`src/rtl/bcd_gate_counter_if.sv`:
```
// Bus bundle between the gated BCD event counter and its user (stimulus side
// drives the event input and hold, display side reads the latched result).
interface bcd_gate_counter_if;
  logic       sig_in;
  logic       hold;
  logic [9:0] bcd_out;
  logic       ovf;
  logic       valid;

  modport master (
    output sig_in,
    output hold,
    input  bcd_out,
    input  ovf,
    input  valid
  );

  modport slave (
    input  sig_in,
    input  hold,
    output bcd_out,
    output ovf,
    output valid
  );
endinterface

```
`src/rtl/bcd_gate_counter.sv`:
```
// Gated event counter: counts synchronised rising edges of sig_in over a fixed
// window in saturating 3-digit BCD and latches the result each window.
module bcd_gate_counter #(
  parameter int unsigned GATE_CYCLES = 50_000_000
) (
  input logic            clk,
  input logic            rst_n,
  bcd_gate_counter_if.slave bus
);

  localparam int unsigned   GW    = $clog2(GATE_CYCLES);
  localparam logic [GW-1:0] GLAST = GW'(GATE_CYCLES - 1);

  typedef enum logic [1:0] {GATE, LATCH, CLEAR} state_t;

  state_t        state_q, state_d;
  logic          s1_q, s2_q, d_q;
  logic          rise;
  logic [1:0]    h_q, h_d;
  logic [3:0]    t_q, t_d;
  logic [3:0]    u_q, u_d;
  logic          ovfacc_q, ovfacc_d;
  logic [GW-1:0] gcnt_q, gcnt_d;
  logic [9:0]    bcd_q, bcd_d;
  logic          ovf_q, ovf_d;
  logic          valid_q, valid_d;

  assign rise = s2_q & ~d_q;

  always_ff @(posedge clk or negedge rst_n) begin
    if (!rst_n) begin
      s1_q <= 1'b0;
      s2_q <= 1'b0;
      d_q  <= 1'b0;
    end else begin
      s1_q <= bus.sig_in;
      s2_q <= s1_q;
      d_q  <= s2_q;
    end
  end

  always_ff @(posedge clk or negedge rst_n) begin
    if (!rst_n) begin
      state_q  <= GATE;
      h_q      <= '0;
      t_q      <= '0;
      u_q      <= '0;
      ovfacc_q <= 1'b0;
      gcnt_q   <= '0;
      bcd_q    <= '0;
      ovf_q    <= 1'b0;
      valid_q  <= 1'b0;
    end else begin
      state_q  <= state_d;
      h_q      <= h_d;
      t_q      <= t_d;
      u_q      <= u_d;
      ovfacc_q <= ovfacc_d;
      gcnt_q   <= gcnt_d;
      bcd_q    <= bcd_d;
      ovf_q    <= ovf_d;
      valid_q  <= valid_d;
    end
  end

  always_comb begin
    state_d  = state_q;
    h_d      = h_q;
    t_d      = t_q;
    u_d      = u_q;
    ovfacc_d = ovfacc_q;
    gcnt_d   = gcnt_q;
    bcd_d    = bcd_q;
    ovf_d    = ovf_q;
    valid_d  = 1'b0;

    case (state_q)
      GATE: begin
        gcnt_d = gcnt_q + GW'(1);
        if (rise) begin
          // 299 is sticky: further events only raise the overflow flag
          if (h_q == 2'd2 && t_q == 4'd9 && u_q == 4'd9) begin
            ovfacc_d = 1'b1;
          end else if (u_q == 4'd9) begin
            u_d = '0;
            if (t_q == 4'd9) begin
              t_d = '0;
              h_d = h_q + 2'd1;
            end else begin
              t_d = t_q + 4'd1;
            end
          end else begin
            u_d = u_q + 4'd1;
          end
        end
        if (gcnt_q == GLAST) begin
          state_d = LATCH;
        end
      end
      LATCH: begin
        if (!bus.hold) begin
          bcd_d   = {h_q, t_q, u_q};
          ovf_d   = ovfacc_q;
          valid_d = 1'b1;
        end
        state_d = CLEAR;
      end
      CLEAR: begin
        h_d      = '0;
        t_d      = '0;
        u_d      = '0;
        ovfacc_d = 1'b0;
        gcnt_d   = '0;
        state_d  = GATE;
      end
      default: begin
        state_d = GATE;
      end
    endcase
  end

  assign bus.bcd_out = bcd_q;
  assign bus.ovf     = ovf_q;
  assign bus.valid   = valid_q;

endmodule

```
`src/flat_wrapper.sv`:
```
// flat-port wrapper written by rule: the top's interface ports become plain ports
module bcd_gate_counter_flat 
#(
  parameter int unsigned GATE_CYCLES = 50_000_000
)
  (clk, rst_n, bus_sig_in, bus_hold, bus_bcd_out, bus_ovf, bus_valid);
  bcd_gate_counter_if bus_i ();
  input logic clk;
  input logic rst_n;
  input wire logic [$bits(bus_i.sig_in)-1:0] bus_sig_in;
  input wire logic [$bits(bus_i.hold)-1:0] bus_hold;
  output wire logic [$bits(bus_i.bcd_out)-1:0] bus_bcd_out;
  output wire logic [$bits(bus_i.ovf)-1:0] bus_ovf;
  output wire logic [$bits(bus_i.valid)-1:0] bus_valid;
  assign bus_i.sig_in = bus_sig_in;
  assign bus_i.hold = bus_hold;
  assign bus_bcd_out = bus_i.bcd_out;
  assign bus_ovf = bus_i.ovf;
  assign bus_valid = bus_i.valid;
  bcd_gate_counter #(.GATE_CYCLES(GATE_CYCLES)) u_core (.clk(clk), .rst_n(rst_n), .bus(bus_i));
endmodule
```
`config.mk`:
```
export PLATFORM = asap7
export DESIGN_NAME = bcd_gate_counter_flat
export DESIGN_NICKNAME = d
export VERILOG_FILES = /design/src/rtl/bcd_gate_counter_if.sv /design/src/rtl/bcd_gate_counter.sv /design/src/flat_wrapper.sv
export SDC_FILE = /design/constraint.sdc
export NUM_CORES = 1
export LEC_CHECK = 0
export BUFFER_PORTS_ARGS = -buffer_cell BUFx2_ASAP7_75t_R
export CORE_MARGIN = 2.5
export CORE_UTILIZATION = 55
export CORNER = TC
export CTS_CLUSTER_SIZE = 10
export DETAILED_ROUTE_END_ITERATION = 16
export GPL_ROUTABILITY_DRIVEN = 0
export PLACE_DENSITY_LB_ADDON = 0.08
export REMOVE_ABC_BUFFERS = 1
export SLEW_MARGIN = 0
export SYNTH_ARGS = -nofsm -noshare
export SYNTH_HDL_FRONTEND = slang
export SYNTH_SLANG_ARGS = --single-unit
export TNS_END_PERCENT = 5
```
`constraint.sdc`:
```
# times in ps, capacitances in fF
create_clock -name clk -period 290 [get_ports clk]
set_clock_uncertainty 10 [all_clocks]
set_input_delay 58 -clock clk [delete_from_list [all_inputs] [get_ports clk]]
set_output_delay 58 -clock clk [all_outputs]
set_load 1 [all_outputs]
```
==> results.yml, run 1 <==
setup_path:
  crit_fanout: 4
  crit_required_ps: 324
  path_cells: "BUFx3, OR3x1, OR4x1, OR3x2, XOR2x2, AND2x2"
  reg2reg_from: "u_core.gcnt_q[9]"
  critPathLaunchType: "register"
  worstSetupPathDepth: 6
  rrSetupSlack_ps: -9
  path_buf_inv: 1
  cp_top_family: "simple AND/OR/NAND/NOR gates"
  path_class: "reg -> reg"
  cp_slowest_cell: "DFFASRHQNx1"
  critPathArrivalTime_ps: 333
  rr_worst_depth: 6
  max_stage_delay_ps: 78
  r2r-end: "u_core.gcnt_q[17]"
  crit_end: "u_core.gcnt_q[17]"
  crit_start: "u_core.gcnt_q[9]"
  endpoint_kind: "register"
yosys:
  synth_top_cell_area_share: 0.4816
  synthFlopType: "DFFASRHQNx1"
  netlist_instances: 291
  yosysWarnings: 1
  syn_area_per_cell_um2: 0.1461
  ys_ff_latch: 54
  synth_area_um2: 42.50
  ys_seq_area_frac: 0.4816
  synth_top_area_cell: "DFFASRHQNx1"
  synth_area_leaders: "DFFASRHQNx1, OA21x2, OR4x1"
  synth_cell_types: 31
  synth_async_sr_flop_share: 1.000
timing:
  worst_pin_slew_ps: 98.15
  slew_violations: 0
  fmax_ghz: 3.342
  totalNegativeSetupSlack_ps: -53.33
  slew_headroom: 0.6933
  fin_crit_sh: 1.032
  setup_ws_ps: -9.243
  grt_setup_unrepaired: "yes"
  period_minus_slack_ps: 299.2
  hold_violations: 0
  finalSetupViolCount: 9
final_layout:
  antenna_cells: 0
  num-fill-cells: 409
  drive_gt1_frac: 0.3595
  final_nets: 424
  final_cell_mix: "BUFx3, DFFASRHQNx1, TIEHIx1"
  final_cells: 482
  area_growth_pct: 25.56
  final_common_cell: "BUFx3"
placement:
  hpwl_um: 571.6
  dp_cells: 458
  port-buffer-count: 15
drt:
  drt_iter0_markers: 42
  drt-total-wl_um: 784
  drt-pass1-iter-count: 4
  via_per_inst: 6.380
  drc: 0
  postRouteAntennaNets: 0
  num_vias: 3075
  wl_per_cell_um: 1.627
power:
  irDropWorstVdd_uv: 2809
  power.leakage_nw: 48.22
  p_total_w: 0.0003276
  p_per_area_nw_per_um2: 6138
floorplan:
  die_area_um2: 190.2
  coreArea_um2: 73.22
  die_h_um: 13.79
  die_w_um: 13.79
  initial_core_util: 0.5804
  ios: 16
  row_count: 31
outcome:
  outcome: "finished, violations left"
  violations: "setup timing"
clocking:
  cts_tree: "done"
  cts_num_sinks: 54
  clk_path_buf_depth: 2
  htreeDepth: 2
  insertion_delay_ps: 59
  ctsRootBufferMaster: "BUFx2"
  path_clk_slew_ps: 46
  numCtsBuffers: 5
grt:
  grt_max_degree: 35
  grt.total_usage: 0.05142
  grt-ovfl-total: 0
  grt_pass1_vias: 2847
  grt_pass1_wl_um: 1325
flow_run:
  cap_violations: 0
worst_hold_path:
  min_path_type: "in -> async"
==> stage by stage <==
stage | worst slack, ps | hold slack [ps] | util | cell area [µm²]
floorplan | -66.67 | 26.84 | - | 43.75
CTS | -8.619 | 9.734 | 0.7264 | 53.19
finish | -9.243 | 8.033 | 0.7288 | 53.36
global placement | -12.29 | 36.88 | 0.7005 | 51.29
global route | -12.96 | 7.653 | 0.7288 | 53.36
detailed placement | -15.78 | 37.74 | 0.7005 | 51.29
==> sequential cells by signal, indices dropped and copies added (netlist names) <==
register            count
u_core.gcnt_q          26
u_core.bus.bcd_out     10
u_core.t_q              4
u_core.u_q              4
u_core.h_q              2
u_core.state_q          2
u_core.bus.ovf          1
u_core.bus.valid        1
u_core.d_q              1
u_core.ovfacc_q         1
u_core.s1_q             1
u_core.s2_q             1
==> cell type report <==
type | instances | area [µm²] | area share
timing repair buffer | 83 | 7.173 | 0.1344
clock inverter | 1 | 0.07290 | 0.001366
inverter | 35 | 1.545 | 0.02896
clock buffer | 6 | 0.5395 | 0.01011
tie | 54 | 2.362 | 0.04426
sequential | 54 | 20.47 | 0.3836
multi-input combinational | 187 | 19.39 | 0.3634
tap | 62 | 1.808 | 0.03388
==> kinds of logic after synthesis <==
kind of cell | count (synthesis) | share of synthesized area
compound gates | 52 | 0.1348
simple gates | 121 | 0.2679
other cells | 1 | 0.001029
flops | 54 | 0.4816
xor+xnor | 14 | 0.05317
buf+inv | 49 | 0.06141
==> worst min path at each step <==
stage                 from                     to  slack [ps]  cells after the start
3_5_place_dp   u_core.s1_q            u_core.s2_q          38                      1
5_1_grt              rst_n  u_core.bus.bcd_out[7]           8                      2
2_1_floorplan        rst_n  u_core.bus.bcd_out[0]          27                      0
3_3_place_gp   u_core.s1_q            u_core.s2_q          37                      1
6_report             rst_n  u_core.bus.bcd_out[7]           8                      2
4_1_cts              rst_n  u_core.bus.bcd_out[7]          10                      2
==> where the power goes <==
group / internal (W) / switching [W] / total [W]
combinational: 0.0000358 / 0.0000395 / 0.0000753
sequential: 0.000145 / 0.00000889 / 0.000154
clock: 0.0000308 / 0.0000673 / 0.0000981
==> timing repair <==
item	4_1_cts	5_1_grt
endpoints found under the setup margin	12	11
endpoints found under the hold margin	21	0
pin swaps	14	12
setup buffers	12	2
hold buffers	3	0
gates resized for setup	1	0
==> Yosys cell counts (5+ instances only) <==
master and count:
AND3x1 18, AO21x1 7, NOR2x1 6, BUFx2 11
OR2x2 5, OAI21x1 7, OR4x1 20, OA21x2 21
INVx1 34, OR3x1 22, NAND2x1 19, OA211x2 5
AND2x2 13, AOI21x1 7, OR5x1 7, DFFASRHQNx1 54
AND4x1 6, XOR2x2 11
==> per-layer routing <==
| metal | track usage | vias to the layer above | routed length, µm |
|---|---|---|---|
| M1 | - | 1210 | - |
| M2 | 0.1178 | 1689 | 300 |
| M3 | 0.1051 | 164 | 394 |
| M4 | 0.01642 | 12 | 77 |
| M5 | 0.008568 | 0 | 11 |
| M6 | 0 | 0 | 0 |
| M7 | 0 | - | 0 |
Note: power is estimated with default switching activity, not from simulation.
==> run 2: changes to the inputs <==
HOLD_SLACK_MARGIN = 12.0   (was default)
RECOVER_POWER = 50   (was default)
SETUP_SLACK_MARGIN = 40.0   (was default)
==> run 2 against run 1 <==
Effect of this change: the run still ends with setup timing unresolved; global-route usage increased by 0.13 points; combinational power increased by 2%; register-to-register slack improved by 2 ps; critical endpoint unchanged; clock-buffer cell count unchanged; critical path depth unchanged; utilization increased by 1.1 points; clock power about the same; final area increased by 1.5%; sequential cell count unchanged; power increased by 0.55%; sequential share of layout area decreased by 0.58 points; worst hold slack improved by 13 ps.
==> results.yml, run 2 (same netlist as run 1, synthesis figures left out) <==
outcome:
  outcome: "finished, violations left"
  violations: "setup timing"
timing:
  fin_crit_sh: 1.026
  worst_pin_slew_ps: 149.0
  whs_ps: 20.99
  grt_setup_unrepaired: "yes"
  slew_headroom: 0.5345
  finalSetupViolCount: 9
  hold_violations: 0
  slew_violations: 0
  setup_ws_ps: -7.642
  period_minus_slack_ps: 297.6
  fmax_ghz: 3.360
floorplan:
  die_h_um: 13.79
  ios: 16
  die_area_um2: 190.2
  initial_core_util: 0.5804
  die_w_um: 13.79
  row_count: 31
  coreArea_um2: 73.22
setup_path:
  critPathArrivalTime_ps: 331
  rr_worst_depth: 6
  endpoint_kind: "register"
  crit_fanout: 4
  critPathLaunchType: "register"
  crit_required_ps: 324
  path_class: "reg -> reg"
grt:
  grt_pass1_wl_um: 1353
  grt_max_degree: 35
  grt-ovfl-total: 0
  grt.total_usage: 0.05274
  grt_pass1_vias: 2858
clocking:
  cts_num_sinks: 54
  ctsRootBufferMaster: "BUFx2"
  htreeDepth: 2
  insertion_delay_ps: 59
  path_clk_slew_ps: 46
  clk_path_buf_depth: 2
  numCtsBuffers: 5
  cts_tree: "done"
drt:
  wl_per_cell_um: 1.656
  postRouteAntennaNets: 0
  via_per_inst: 6.391
  drt_iter0_markers: 47
  num_vias: 3106
  drt-total-wl_um: 805
  drt-pass1-iter-count: 4
  drc: 0
final_layout:
  final_nets: 428
  antenna_cells: 0
  final_cell_mix: "BUFx3, DFFASRHQNx1, TIEHIx1"
  final_cells: 486
  final_common_cell: "BUFx3"
  final_util: 0.7399
  largest_register_ffs: 26
  area_growth_pct: 27.48
  drive_gt1_frac: 0.3892
  top_register: "u_core.gcnt_q"
power:
  p_per_area_nw_per_um2: 6079
  power.leakage_nw: 49.47
  irDropWorstVdd_uv: 2823
flow_run:
  cap_violations: 0
placement:
  pre_cts_ws_ps: -15.78
  dp_cells: 458
  port-buffer-count: 15
  hpwl_um: 571.6
worst_hold_path:
  min_path_type: "in -> async"
-- run 2: cell count changes in the layout (fill, tap and decap cells not counted), moves of 2 or more --
cell / change
INVx2: +5
INVx1: -5
OR3x2: +2
BUFx3: -3
BUFx2: +5
BUFx6f: +2
OR3x1: -2
-- run 2: power breakdown --
group	leakage (nW)	internal, W	switching (W)
sequential	8.04	0.000145	0.00000924
combinational	40.8	0.0000364	0.0000401
clock	0.657	0.0000308	0.0000674
-- run 2: final timing paths --
path | start | end | slack (ps)
max reg2reg | u_core.gcnt_q[9] | u_core.gcnt_q[17] | -8
max in group asynchronous | rst_n | u_core.gcnt_q[18] | 148
min reg2reg | u_core.s1_q | u_core.s2_q | 30
min | rst_n | u_core.s1_q | 21
max | u_core.gcnt_q[9] | u_core.gcnt_q[17] | -8
min in group clk | u_core.s1_q | u_core.s2_q | 30
-- run 2: routing by layer --
layer,wire (µm),GRT usage,up-vias
M1,-,-,1217
M2,303,0.1204,1718
M3,408,0.1092,159
M5,11,0.008777,0
M7,0,0,-
M4,81,0.01560,12
M6,0,0,0
-- run 2: final cells by class --
| type | count | area (µm²) |
|---|---|---|
| Sequential cell | 54 | 20.47 |
| Multi-Input combinational cell | 187 | 19.74 |
| Fill cell | 402 | 19.04 |
| Timing Repair Buffer | 87 | 7.567 |
| Tie cell | 54 | 2.362 |
| Tap cell | 62 | 1.808 |
| Inverter | 35 | 1.618 |
| Clock buffer | 6 | 0.5395 |
| Clock inverter | 1 | 0.07290 |
-- run 2: worst max-delay path: stages, from the launching register on --
cell and delay [ps]:
DFFASRHQNx1 77, BUFx3 27, OR3x1 30, OR4x1 39, OR3x2 43, XOR2x2 37
AND2x2 19
-- run 2: what timing repair did --
action | in CTS | in global routing
endpoints found under the setup margin | 28 | 30
setup buffers | 12 | 2
resized for setup | 14 | 2
hold endpoints to repair | 21 | 1
pin swaps | 44 | 42
hold buffers | 6 | 1
-- run 2: stage by stage --
step | area (µm²) | power [W] | setup TNS, ps
after floorplan | 43.75 | 0.0002099 | -1443
after global placement | 51.29 | 0.0002328 | -70.82
after detailed placement | 51.29 | 0.0002338 | -98.87
after CTS | 53.98 | 0.0003306 | -45.42
after global routing | 54.18 | 0.0003416 | -99.51
final | 54.18 | 0.0003294 | -48.91
==> run 3: changes to the inputs <==
CORE_MARGIN = 0.75   (was 2.5)
CTS_CLUSTER_DIAMETER = 15   (was default)
==> run 3 against run 2 <==
Effect of this change: the run still ends with setup timing unresolved; worst hold slack better by 8.3 ps; clock power hardly changed; global-route usage up 3.2 points; register-to-register slack got worse by 4 ps; sequential cell count unchanged; fmax down 1.3%; clock-buffer cell count unchanged; setup slack got worse by 3.9 ps; non-clock buffer count shrank 15; utilization decreased by 4.0 points; critical path type unchanged; highest routed layer unchanged.
==> results.yml, run 3 (same netlist as run 1, synthesis figures left out) <==
floorplan:
  initial_core_util: 0.5623
  coreArea_um2: 75.58
  die_area_um2: 105.9
  ios: 16
  die_h_um: 10.29
  row_count: 32
  die_w_um: 10.29
setup_path:
  crit_end: "u_core.gcnt_q[24]"
  critPathArrivalTime_ps: 334
  r2r-end: "u_core.gcnt_q[24]"
  crit_start: "u_core.gcnt_q[8]"
  path_class: "reg -> reg"
  crit_fanout: 6
  crit_top_cell: "BUFx3"
  rr_worst_depth: 6
  reg2reg_from: "u_core.gcnt_q[8]"
  endpoint_kind: "register"
  max_stage_delay_ps: 78
  rrSetupSlack_ps: -12
  cp_slowest_cell: "DFFASRHQNx1"
  crit_required_ps: 323
  critPathLaunchType: "register"
  path_cells: "BUFx3, BUFx3, OR4x1, OR5x1, XOR2x2, AND2x4"
drt:
  via_per_inst: 6.458
  wl_per_cell_um: 1.489
  drt-pass1-iter-count: 4
  route.m3.wl_um: 366
  drt_iter0_markers: 92
  drt-total-wl_um: 706
  wl_m4_um: 42
  postRouteAntennaNets: 0
  num_vias: 3061
  top_layer_used: "M5"
  drc: 0
  m2Wirelength_um: 284
clocking:
  cts_num_sinks: 54
  cts_tree: "done"
  path_clk_slew_ps: 47
  numCtsBuffers: 5
  clk_path_buf_depth: 2
  htreeDepth: 2
  insertion_delay_ps: 58
  ctsRootBufferMaster: "BUFx2"
grt:
  grt_pass1_wl_um: 1222
  grt_pass1_vias: 2829
  grt.total_usage: 0.08508
  grt_max_degree: 55
  grt-ovfl-total: 0
placement:
  hpwl_um: 501.8
  port-buffer-count: 15
  dpl_cell_area_um2: 51.03
  pre_cts_ws_ps: -27.99
final_layout:
  top_register: "u_core.gcnt_q"
  postLayoutCellArea_um2: 52.91
  area_growth_pct: 24.49
  largest_register_ffs: 26
  antenna_cells: 0
  final_cell_mix: "DFFASRHQNx1, TIEHIx1, BUFx3"
  final_nets: 413
  drive_gt1_frac: 0.3561
timing:
  hold_violations: 0
  slew_violations: 0
  fmax_ghz: 3.316
  fin_crit_sh: 1.040
  worst_pin_slew_ps: 228.1
  period_minus_slack_ps: 301.6
  finalSetupViolCount: 7
  slew_headroom: 0.2872
  grt_setup_unrepaired: "yes"
  setup_ws_ps: -11.59
worst_hold_path:
  hold_depth: 1
  min_path_type: "reg -> reg"
power:
  p_per_area_nw_per_um2: 6142
  power.leakage_nw: 47.01
  irDropWorstVdd_uv: 2508
flow_run:
  cap_violations: 0
outcome:
  outcome: "finished, violations left"
  violations: "setup timing"
==> run 3: cell count changes in the layout (fill, tap and decap cells not counted) <==
cell and change:
INVx1 +2, NOR3x1 +1, BUFx2 -3, INVx3 +1, INVx2 -2, OR3x1 +2
OR3x2 -2, BUFx3 -13, BUFx6f +1, NOR3x2 -1
==> run 3: critical path: cells and delay by family, from the launching register on <==
family                 cells  cell delay (ps)
buffers and inverters      2               46
flip-flops                 1               78
XOR/XNOR                   1               35
AND/OR/NAND/NOR            3              115
==> run 3: through the flow <==
step                      setup TNS, ps    util  cells  hold slack [ps]  total power (W)
after floorplan                   -1443       -    330            26.84        0.0002099
after global placement           -102.0  0.6752    455            37.14        0.0002271
after detailed placement         -118.5  0.6752    455            37.01        0.0002277
after CTS                        -55.75  0.6964    473            13.90        0.0003274
after global routing             -117.8  0.7000    474            27.52        0.0003379
final                            -56.86  0.7000    474            29.26        0.0003250
==> run 3: worst min path at each step <==
stage                             to   startpoint  slack, ps
2_1_floorplan  u_core.bus.bcd_out[0]        rst_n         27
3_3_place_gp             u_core.s2_q  u_core.s1_q         37
3_5_place_dp             u_core.s2_q  u_core.s1_q         37
4_1_cts                  u_core.s1_q   bus_sig_in         14
5_1_grt             u_core.bus.valid     bus_hold         28
6_report                 u_core.s2_q  u_core.s1_q         29
==> run 3: cell type report <==
class / count / area, µm²
inverter: 35 / 1.589
tap: 64 / 1.866
sequential: 54 / 20.47
tie: 54 / 2.362
multi-input combinational: 187 / 19.58
clock inverter: 2 / 0.1458
clock buffer: 6 / 0.5395
fill: 436 / 22.67
timing repair buffer: 72 / 6.357
==> run 3: timing repair <==
| item | CTS | global route |
|---|---|---|
| setup buffers | 7 | 0 |
| endpoints found under the setup margin | 28 | 33 |
| endpoints found under the hold margin | 55 | 1 |
| pin swaps | 45 | 33 |
| resized for setup | 4 | 6 |
| hold buffers | 3 | 1 |
| gates cloned | 0 | 0 |
==> run 3: routing by layer <==
layer  track usage  vias up
M1               -     1190
M2          0.1958     1729
M3          0.1812      130
M4         0.01760       12
M5         0.01875        0
M6               0        0
M7               0        -
==> run 3: power breakdown <==
group / internal [W] / switching (W) / leakage [nW]
sequential: 0.000145 / 0.0000126 / 8.04
combinational: 0.0000317 / 0.0000345 / 38.2
clock: 0.0000323 / 0.0000685 / 0.733
